### src/rtl/pipe_pkg.sv
// Shared pipeline encodings for the 5-stage MIPS core.
//   Tuse: how early the ID instruction needs an operand.
//   Tnew: how many cycles until a producer's result can be forwarded.
//   MULT_LAT_DEF / DIV_LAT_DEF: default multiply/divide unit busy latencies.
package pipe_pkg;

    localparam logic [1:0] TUSE_ID      = 2'd0;  // consumed in ID (beq/jr)
    localparam logic [1:0] TUSE_EX      = 2'd1;  // consumed in EX
    localparam logic [1:0] TUSE_NONE    = 2'd3;  // operand not read

    localparam logic [1:0] TNEW_LOAD_EX = 2'd2;  // load sitting in EX
    localparam logic [1:0] TNEW_ALU_EX  = 2'd1;  // ALU op sitting in EX

    localparam int MULT_LAT_DEF = 5;
    localparam int DIV_LAT_DEF  = 10;

endpackage

### src/rtl/md_busy_tracker.sv
// Busy tracker for the shared multiply/divide unit.
// Loads the operation latency on an issue and counts down to zero.
//   clk, rst_n : core clock, asynchronous active-low reset
//   start      : issue pulse, sampled on the rising edge
//   is_div     : issued op is a divide (selects DIV_LAT over MULT_LAT)
//   busy       : counter nonzero
module md_busy_tracker #(
    parameter int MULT_LAT = 5,
    parameter int DIV_LAT  = 10,
    parameter int CNT_W    = 4
) (
    input  logic clk,
    input  logic rst_n,
    input  logic start,
    input  logic is_div,
    output logic busy
);

    logic [CNT_W-1:0] count_reg;
    logic [CNT_W-1:0] count_next;

    // An issue never lands on a nonzero count (the stall logic holds new
    // mult/div back while busy), so the load simply overrides the decrement.
    always_comb begin
        count_next = count_reg;
        if (start) begin
            count_next = is_div ? CNT_W'(DIV_LAT) : CNT_W'(MULT_LAT);
        end else if (count_reg != '0) begin
            count_next = count_reg - CNT_W'(1);
        end
    end

    always_ff @(posedge clk or negedge rst_n) begin
        if (!rst_n) begin
            count_reg <= '0;
        end else begin
            count_reg <= count_next;
        end
    end

    // Derived straight from the register so reset drops busy at once.
    assign busy = (count_reg != '0);

endmodule

### src/rtl/hazard_ctrl.sv
// Pipeline hazard controller: stalls PC and IF/ID and bubbles ID/EX when
// forwarding cannot cover a dependency (Tuse < Tnew) or when the shared
// multiply/divide unit is busy. Issues MDU start pulses and keeps a
// saturating count of stall cycles.
//   Inputs : ID source registers and Tuse, EX/MEM destination info and Tnew,
//            ID mult/div and HI/LO-access flags.
//   Outputs: pc_en, ifid_en, idex_flush, md_start, md_busy, stall_cnt.
module hazard_ctrl
    import pipe_pkg::*;
#(
    parameter int MULT_LAT = MULT_LAT_DEF,
    parameter int DIV_LAT  = DIV_LAT_DEF,
    parameter int CNT_W    = 4,
    parameter int PERF_W   = 32
) (
    input  logic              clk,
    input  logic              rst_n,
    input  logic [4:0]        rs_id,
    input  logic [4:0]        rt_id,
    input  logic [1:0]        tuse_rs_id,
    input  logic [1:0]        tuse_rt_id,
    input  logic              regwrite_ex,
    input  logic [4:0]        a3_ex,
    input  logic [1:0]        tnew_ex,
    input  logic              regwrite_mem,
    input  logic [4:0]        a3_mem,
    input  logic              memtoreg_mem,
    input  logic              md_op_id,
    input  logic              md_div_id,
    input  logic              md_use_id,
    output logic              pc_en,
    output logic              ifid_en,
    output logic              idex_flush,
    output logic              md_start,
    output logic              md_busy,
    output logic [PERF_W-1:0] stall_cnt
);

    logic [4:0]        src  [2];
    logic [1:0]        tuse [2];
    logic [1:0]        src_stall;
    logic              stall_md;
    logic              stall;
    logic [PERF_W-1:0] stall_cnt_reg;

    assign src[0]  = rs_id;
    assign src[1]  = rt_id;
    assign tuse[0] = tuse_rs_id;
    assign tuse[1] = tuse_rt_id;

    // A load in MEM still has Tnew 1, so only ID-stage consumers wait on it.
    // $0 is hardwired and never creates a dependency.
    for (genvar gi = 0; gi < 2; gi++) begin : g_src
        assign src_stall[gi] = (src[gi] != 5'd0) && (tuse[gi] != TUSE_NONE) &&
            ((regwrite_ex && (a3_ex == src[gi]) && (tuse[gi] < tnew_ex)) ||
             (regwrite_mem && memtoreg_mem && (a3_mem == src[gi]) &&
              (tuse[gi] < TUSE_EX)));
    end

    assign stall_md = (md_op_id || md_use_id) && md_busy;

    // Held low during reset so the front end runs freely while rst_n is low.
    assign stall = rst_n && ((|src_stall) || stall_md);

    assign pc_en      = ~stall;
    assign ifid_en    = ~stall;
    assign idex_flush = stall;
    assign md_start   = rst_n && md_op_id && ~stall;

    md_busy_tracker #(
        .MULT_LAT (MULT_LAT),
        .DIV_LAT  (DIV_LAT),
        .CNT_W    (CNT_W)
    ) u_md_busy (
        .clk    (clk),
        .rst_n  (rst_n),
        .start  (md_start),
        .is_div (md_div_id),
        .busy   (md_busy)
    );

    // Saturating perf counter: pins at all-ones instead of wrapping.
    always_ff @(posedge clk or negedge rst_n) begin
        if (!rst_n) begin
            stall_cnt_reg <= '0;
        end else if (stall && (stall_cnt_reg != {PERF_W{1'b1}})) begin
            stall_cnt_reg <= stall_cnt_reg + PERF_W'(1);
        end
    end

    assign stall_cnt = stall_cnt_reg;

endmodule

### config.mk
export PLATFORM = ihp-sg13g2
export DESIGN_NAME = hazard_ctrl
export DESIGN_NICKNAME = d
export VERILOG_FILES = /design/src/rtl/pipe_pkg.sv /design/src/rtl/md_busy_tracker.sv /design/src/rtl/hazard_ctrl.sv
export SDC_FILE = /design/constraint.sdc
export NUM_CORES = 1
export LEC_CHECK = 0
export BUFFER_PORTS_ARGS = -buffer_cell sg13g2_buf_2
export CELL_PAD_IN_SITES_DETAIL_PLACEMENT = 1
export CELL_PAD_IN_SITES_GLOBAL_PLACEMENT = 2
export CORE_MARGIN = 17
export CORE_UTILIZATION = 34
export CTS_CLUSTER_SIZE = 8
export DETAILED_ROUTE_END_ITERATION = 16
export PLACE_DENSITY = 0.81
export SLEW_MARGIN = 0
export SYNTH_ARGS = -nofsm -noshare
export SYNTH_HDL_FRONTEND = slang
export SYNTH_SLANG_ARGS = --single-unit
### constraint.sdc
create_clock -name clk -period 1.9 [get_ports clk]
set_input_delay 0.38 -clock clk [delete_from_list [all_inputs] [get_ports clk]]
set_output_delay 0.38 -clock clk [all_outputs]
set_load 0.1 [all_outputs]
==> results by group, run 1 <==
Run status
  • Status: completed

Finish
  • Ant diodes: 0
  • Final Util: 44.97%
  • Reg area: 1764 µm²
  • P&R area growth vs syn: 28.60%
  • Share of cells above drive strength 1: 29.55%
  • # nets final: 340
  • FILL cells: 734
  • Multi-input logic area: 1849 µm²
  • Max reg flops: 32
  • Post-route cell area: 4781 µm²
  • Non-filler cells, final: 308

Die
  • FP Rows: 27
  • Initial Util: 34.97%
  • N_taps: 0
  • Die area: 19200 µm²
  • DIE WIDTH: 138.6 µm
  • I/O Pins: 71
  • Core area: 10630 µm²
  • Die Ht: 138.6 µm

Route
  • Vias: 1766
  • Routed WL: 8.165 mm
  • Pre-Repair DR Iteration Count: 4
  • Metal2 wire length: 4.327 mm
  • ANT nets after route: 0
  • Routed length per placed instance: 26.51 µm
  • DRT iter0 DRCs: 62
  • Vias/cell: 5.734
  • Metal4 WL: 72 µm
  • Drt drc: 0
  • Metal3 Routed Length: 3.765 mm

Setup path
  • Crit-path max FO: 3
  • R2r setup slk: 0.22 ns
  • Crit path max-delay cell type: a221oi_1
  • Critical Path Most Common Cell: nor4_1
  • CP top delay family: simple AND/OR/NAND/NOR gates
  • CP Launch Type: input pin
  • CP bufs+invs: 4
  • Critical path required time: 1.52 ns
  • CP Capture Type: primary output
  • Setup CP Type: input pin to primary output
  • Crit path DAT: 1.42 ns
  • Largest stage delay, worst path: 0.20 ns
  • Crit-path cells: buf_2, nor4_1, nor2b_2, nor4_1, a221oi_1, a21oi_2, buf_4, inv_4, buf_16

Synthesis
  • Mapped Area: 3718 µm²
  • Compound-Gate Fraction of Synth Area: 3.610%
  • Mapped Nets: 244
  • Yosys top cell area share: 47.44%
  • Xor and xnor area share after synthesis: 19.13%
  • Most common cell in the netlist: xnor2_1
  • Mux cell area share after synthesis: 0.4881%
  • Mapped Avg Cell Area: 17.70 µm²
  • Post-synthesis cell count: 210
  • Most frequent cells after synthesis: xnor2_1, dfrbpq_1, nand4_1
  • Number of register bits inferred by synthesis: 36
  • Most used DFF post-synth: dfrbpq_1
  • Post-synthesis simple-gate area fraction: 26.01%
  • Post-synth cell types: 27
  • Register area share after synthesis: 47.44%
  • Main combinational cell family by area after synthesis: simple AND/OR/NAND/NOR gates
  • Ranking of synthesized cells by area: dfrbpq_1, xnor2_1, nand4_1, xor2_1, and2_1
  • Synth area leader: dfrbpq_1
  • Yosys Warn Count: 1

Power and ir drop
  • Sw Share: 31.33%
  • Combinational fraction of design power: 32.1%
  • Reg power frac: 52.7%
  • P_leak: 367.9 nW
  • Max VDD drop: 4.415 mV
  • Clock network fraction of total power: 15.2%
  • P_sw: 0.7320 mW
  • Power Density: 488.7 nW/µm²
  • Cell Int Power: 1.604 mW

Global route
  • First-pass GRT wire length: 13.08 mm
  • Grt ovf: 0
  • Initial antenna violation count: 0
  • Vias in the first global route: 1938
  • Largest net degree at the start of global routing: 9
  • Global-route usage over all layers: 6.139%

Clock tree
  • H-tree lvl count: 3
  • Worst skew pair latency: 0.22 ns
  • Root buf cell: buf_4
  • Clock buffer depth: 2
  • Clk sinks: 36
  • Cts hold-fix bufs: 0
  • Worst-path clk slew: 0.04 ns
  • Number of CTS-inserted buffers: 9
  • CTS tree: done

Placed design
  • Port bufs: 70
  • Placed cell area: 4563 µm²
  • Dpl cells: 289
  • GPL Wtd Cong: 0.5659
  • Post-DP HPWL: 6.700 mm

STA
  • Max Freq: 0.5560 GHz
  • Final hold vios: 0
  • Worst slew margin: 91.03%
  • Setup Skew: 0.006836 ns
  • Setup violators final: 0
  • Final period util: 94.66%
  • Slew @ Worst Pin: 0.2249 ns
  • Pins Over Slew Limit: 0
  • Hold Slack: 0.2916 ns
  • Max-fanout violation count: 0
  • Fin crit period: 1.798 ns

Run
  • Max cap viols: 0

Min path
  • HP Class: register to register
per-stage QoR:
| stage | setup TNS (ns) | setup WS, ns | power (mW) |
|---|---|---|---|
| 4_1_cts | 0 | 0.002907 | 2.336 |
| 6_report | 0 | 0.1015 | 2.337 |
| 2_1_floorplan | -0.1852 | -0.1852 | 1.715 |
| 3_5_place_dp | 0 | 0.06302 | 1.971 |
| 3_3_place_gp | 0 | 0.07747 | 1.958 |
| 5_1_grt | -0.01012 | -0.005970 | 2.440 |
per-layer routing:
layer	vias to the layer above	global-route usage (%)	part of all wire (%)
Metal1	963	-	-
Metal2	792	15.67	53
Metal3	11	9.620	46
Metal4	0	0	0.88
Metal5	-	0	0
power by group through the flow:
stage | registers (mW) | clock network, mW | logic (mW)
3_5_place_dp | 1.24 | 0 | 0.730
3_3_place_gp | 1.24 | 0 | 0.722
4_1_cts | 1.23 | 0.369 | 0.738
2_1_floorplan | 1.42 | 0 | 0.300
6_report | 1.23 | 0.356 | 0.750
5_1_grt | 1.24 | 0.399 | 0.796
path summary, 6_finish.rpt:
path / startpoint / to / cells after the start
max in group asynchronous: rst_n / stall_cnt[31] / 3
min in group asynchronous: rst_n / u_md_busy.count_reg[3] / 1
max: rt_id[2] / pc_en / 9
min: stall_cnt[9] / stall_cnt[9] / 1
min reg2reg: stall_cnt[9] / stall_cnt[9] / 1
max reg2reg: stall_cnt[0] / stall_cnt[27] / 7
cell usage in the layout (no fill, tap or decap), types with 3 or more instances in the layout:
| cell | netlist | layout |
|---|---|---|
| nor3_1 | 4 | 3 |
| nor4_1 | 6 | 6 |
| nand2b_1 | 7 | 7 |
| buf_1 | 7 | 19 |
| nand2_1 | 6 | 6 |
| dfrbpq_1 | 36 | 36 |
| and2_1 | 13 | 13 |
| buf_2 | 0 | 69 |
| a21o_1 | 3 | 3 |
| buf_4 | 0 | 10 |
| and4_1 | 6 | 6 |
| xnor2_1 | 37 | 37 |
| nand4_1 | 24 | 24 |
| inv_1 | 9 | 11 |
| and3_1 | 6 | 6 |
| o21ai_1 | 4 | 4 |
| nand3_1 | 13 | 13 |
| buf_16 | 0 | 4 |
| xor2_1 | 12 | 12 |
logic make-up (layout without fill, tap and decap cells):
logic type             Yosys count  after routing
buffers and inverters           17            115
flip-flops                      36             36
AND/OR/NAND/NOR                 95             95
XOR/XNOR                        49             49
multiplexers                     1              1
AO/OA/AOI/OAI                   12             12
what timing repair did:
action | CTS | global route
gates resized for setup | 0 | 3
endpoints found under the setup margin | 1 | 4
setup buffers | 1 | 5
pin swaps | 1 | 4
area by class of cell:
| cell class | instances | area share, % |
|---|---|---|
| Clock buffer | 9 | 2.732 |
| Clock inverter | 4 | 0.4554 |
| Inverter | 9 | 1.176 |
| Multi-Input combinational cell | 157 | 38.67 |
| Sequential cell | 36 | 36.89 |
| Timing Repair Buffer | 93 | 20.08 |
Note: power is estimated with default switching activity, not from simulation.
==> run 2, diff against run 1 <==
--- a/config.mk
+++ b/config.mk
@@ -9,11 +9,11 @@
 export CELL_PAD_IN_SITES_DETAIL_PLACEMENT = 1
 export CELL_PAD_IN_SITES_GLOBAL_PLACEMENT = 2
 export CORE_MARGIN = 17
-export CORE_UTILIZATION = 34
+export CORE_UTILIZATION = 35
 export CTS_CLUSTER_SIZE = 8
 export DETAILED_ROUTE_END_ITERATION = 16
-export PLACE_DENSITY = 0.81
-export SLEW_MARGIN = 0
+export PLACE_DENSITY = 0.83
+export SLEW_MARGIN = 20
 export SYNTH_ARGS = -nofsm -noshare
 export SYNTH_HDL_FRONTEND = slang
 export SYNTH_SLANG_ARGS = --single-unit
==> constraint.sdc (replaced) <==
create_clock -name clk -period 2.1 [get_ports clk]
set_input_delay 0.42 -clock clk [delete_from_list [all_inputs] [get_ports clk]]
set_output_delay 0.42 -clock clk [all_outputs]
set_load 0.1 [all_outputs]
==> results by group, run 2 (same netlist as run 1, synthesis figures left out) <==
Die
  • DIE WIDTH: 137.1 µm
  • N_taps: 0
  • Die area: 18790 µm²
  • I/O Pins: 71
  • FP Rows: 26
  • Initial Util: 36.83%
  • Die Ht: 137.1 µm
  • Core area: 10100 µm²

STA
  • Final hold vios: 0
  • Final period util: 92.63%
  • Hold Slack: 0.2923 ns
  • Setup violators final: 0
  • Fin crit period: 1.945 ns
  • Max-fanout violation count: 0
  • Final setup margin: 0.1549 ns
  • Worst slew margin: 90.68%
  • Pins Over Slew Limit: 0
  • Slew @ Worst Pin: 0.2337 ns
  • RSZ-0062 raised after global routing: no
  • Max Freq: 0.5141 GHz
  • Setup Skew: 0.007794 ns

Setup path
  • Crit path DAT: 1.53 ns
  • WP depth: 7
  • CP top delay family: simple AND/OR/NAND/NOR gates
  • CP Launch Type: register
  • Crit-path max FO: 6
  • R2r endpoint: stall_cnt[21]
  • Critical Path End: md_start
  • Setup CP Type: register to primary output
  • Crit path max-delay cell type: buf_2
  • R2r setup slk: 0.44 ns
  • Reg-to-reg startpoint: stall_cnt[0]
  • Worst reg2reg path depth: 8
  • Largest stage delay, worst path: 0.23 ns
  • Critical path required time: 1.68 ns
  • CP bufs+invs: 2
  • CP Capture Type: primary output
  • Crit path from: u_md_busy.count_reg[0]
  • Crit-path cells: nor3_1, nor2b_1, inv_2, a221oi_1, nand2_1, nor2_2, buf_2

Route
  • Pre-Repair DR Iteration Count: 4
  • Vias/cell: 5.809
  • Vias: 1737
  • DRT iter0 DRCs: 76
  • Drt drc: 0
  • Routed length per placed instance: 27.25 µm
  • ANT nets after route: 0
  • Routed WL: 8.149 mm

Placed design
  • Port bufs: 70
  • GPL Wtd Cong: 0.5479
  • Post-DP HPWL: 6.579 mm
  • Pre-CTS WS: 0.1767 ns

Global route
  • Vias in the first global route: 1901
  • Initial antenna violation count: 0
  • Grt ovf: 0
  • Global-route usage over all layers: 6.036%
  • First-pass GRT wire length: 12.87 mm
  • Largest net degree at the start of global routing: 9

Clock tree
  • Number of CTS-inserted buffers: 9
  • Worst skew pair latency: 0.22 ns
  • Root buf cell: buf_4
  • CTS tree: done
  • Clk sinks: 36
  • Clock buffer depth: 2
  • Cts hold-fix bufs: 0
  • Worst-path clk slew: 0.04 ns
  • Post-CTS Setup Inserts: 0
  • PostCTS Resize Cnt: 0
  • H-tree lvl count: 3

Power and ir drop
  • P_leak: 338.4 nW
  • Max VDD drop: 4.224 mV
  • Power Density: 443.7 nW/µm²

Finish
  • Share of cells above drive strength 1: 28.43%
  • Max reg flops: 32
  • # nets final: 331
  • Ant diodes: 0
  • P&R area growth vs syn: 25.18%
  • FILL cells: 699
  • Leading cell type in the layout, fill and taps excluded: buf_2
  • Most frequent cells in the layout: buf_2, xnor2_1, dfrbpq_1

Run status
  • Status: completed

Run
  • Max cap viols: 0

Min path
  • HP Class: register to register
run 2: cell count changes in the layout (fill, tap and decap cells not counted):
cell	previous run	this run
nor2b_2	2	0
buf_4	10	9
buf_2	69	68
buf_16	4	3
nor3_2	1	0
nor2b_1	1	3
nor3_1	3	4
buf_1	19	13
run 2: worst min-delay path by stage:
stage	from	endpoint	cells past startpoint
3_5_place_dp	stall_cnt[13]	stall_cnt[13]	1
2_1_floorplan	u_md_busy.count_reg[0]	u_md_busy.count_reg[0]	1
3_3_place_gp	stall_cnt[13]	stall_cnt[13]	1
6_report	stall_cnt[3]	stall_cnt[3]	1
4_1_cts	stall_cnt[13]	stall_cnt[13]	1
5_1_grt	stall_cnt[13]	stall_cnt[13]	1
run 2: report_power, final:
part	total (mW)	internal [mW]	switching, mW
clock network	0.323	0.163	0.160
logic	0.637	0.208	0.429
registers	1.11	1.05	0.0552
run 2: metrics by stage:
| stage | std cells | util, % | cell area [µm²] | power (mW) | setup TNS [ns] |
|---|---|---|---|---|---|
| final | 299 | 46.10 | 4654 | 2.065 | 0 |
| after global routing | 299 | 46.10 | 4654 | 2.158 | 0 |
| after floorplan | 210 | - | 3738 | 1.552 | -0.02516 |
| after detailed placement | 286 | 44.59 | 4502 | 1.759 | 0 |
| after CTS | 299 | 46.10 | 4654 | 2.081 | 0 |
| after global placement | 286 | 44.59 | 4502 | 1.754 | 0 |
run 2: layout make-up:
cell class / instances / area [µm²] / area share, %
inverter: 9 / 56.25 / 1.209
timing repair buffer: 84 / 847.3 / 18.21
clock buffer: 9 / 130.6 / 2.807
clock inverter: 4 / 21.77 / 0.4678
multi-input combinational: 157 / 1834 / 39.42
sequential: 36 / 1764 / 37.89
run 2: layer usage:
layer | vias up | global-route usage (%) | wire length, µm
Metal1 | 946 | - | -
Metal2 | 789 | 16.06 | 4641
Metal3 | 2 | 8.982 | 3498
Metal4 | 0 | 0 | 8
Metal5 | - | 0 | 0
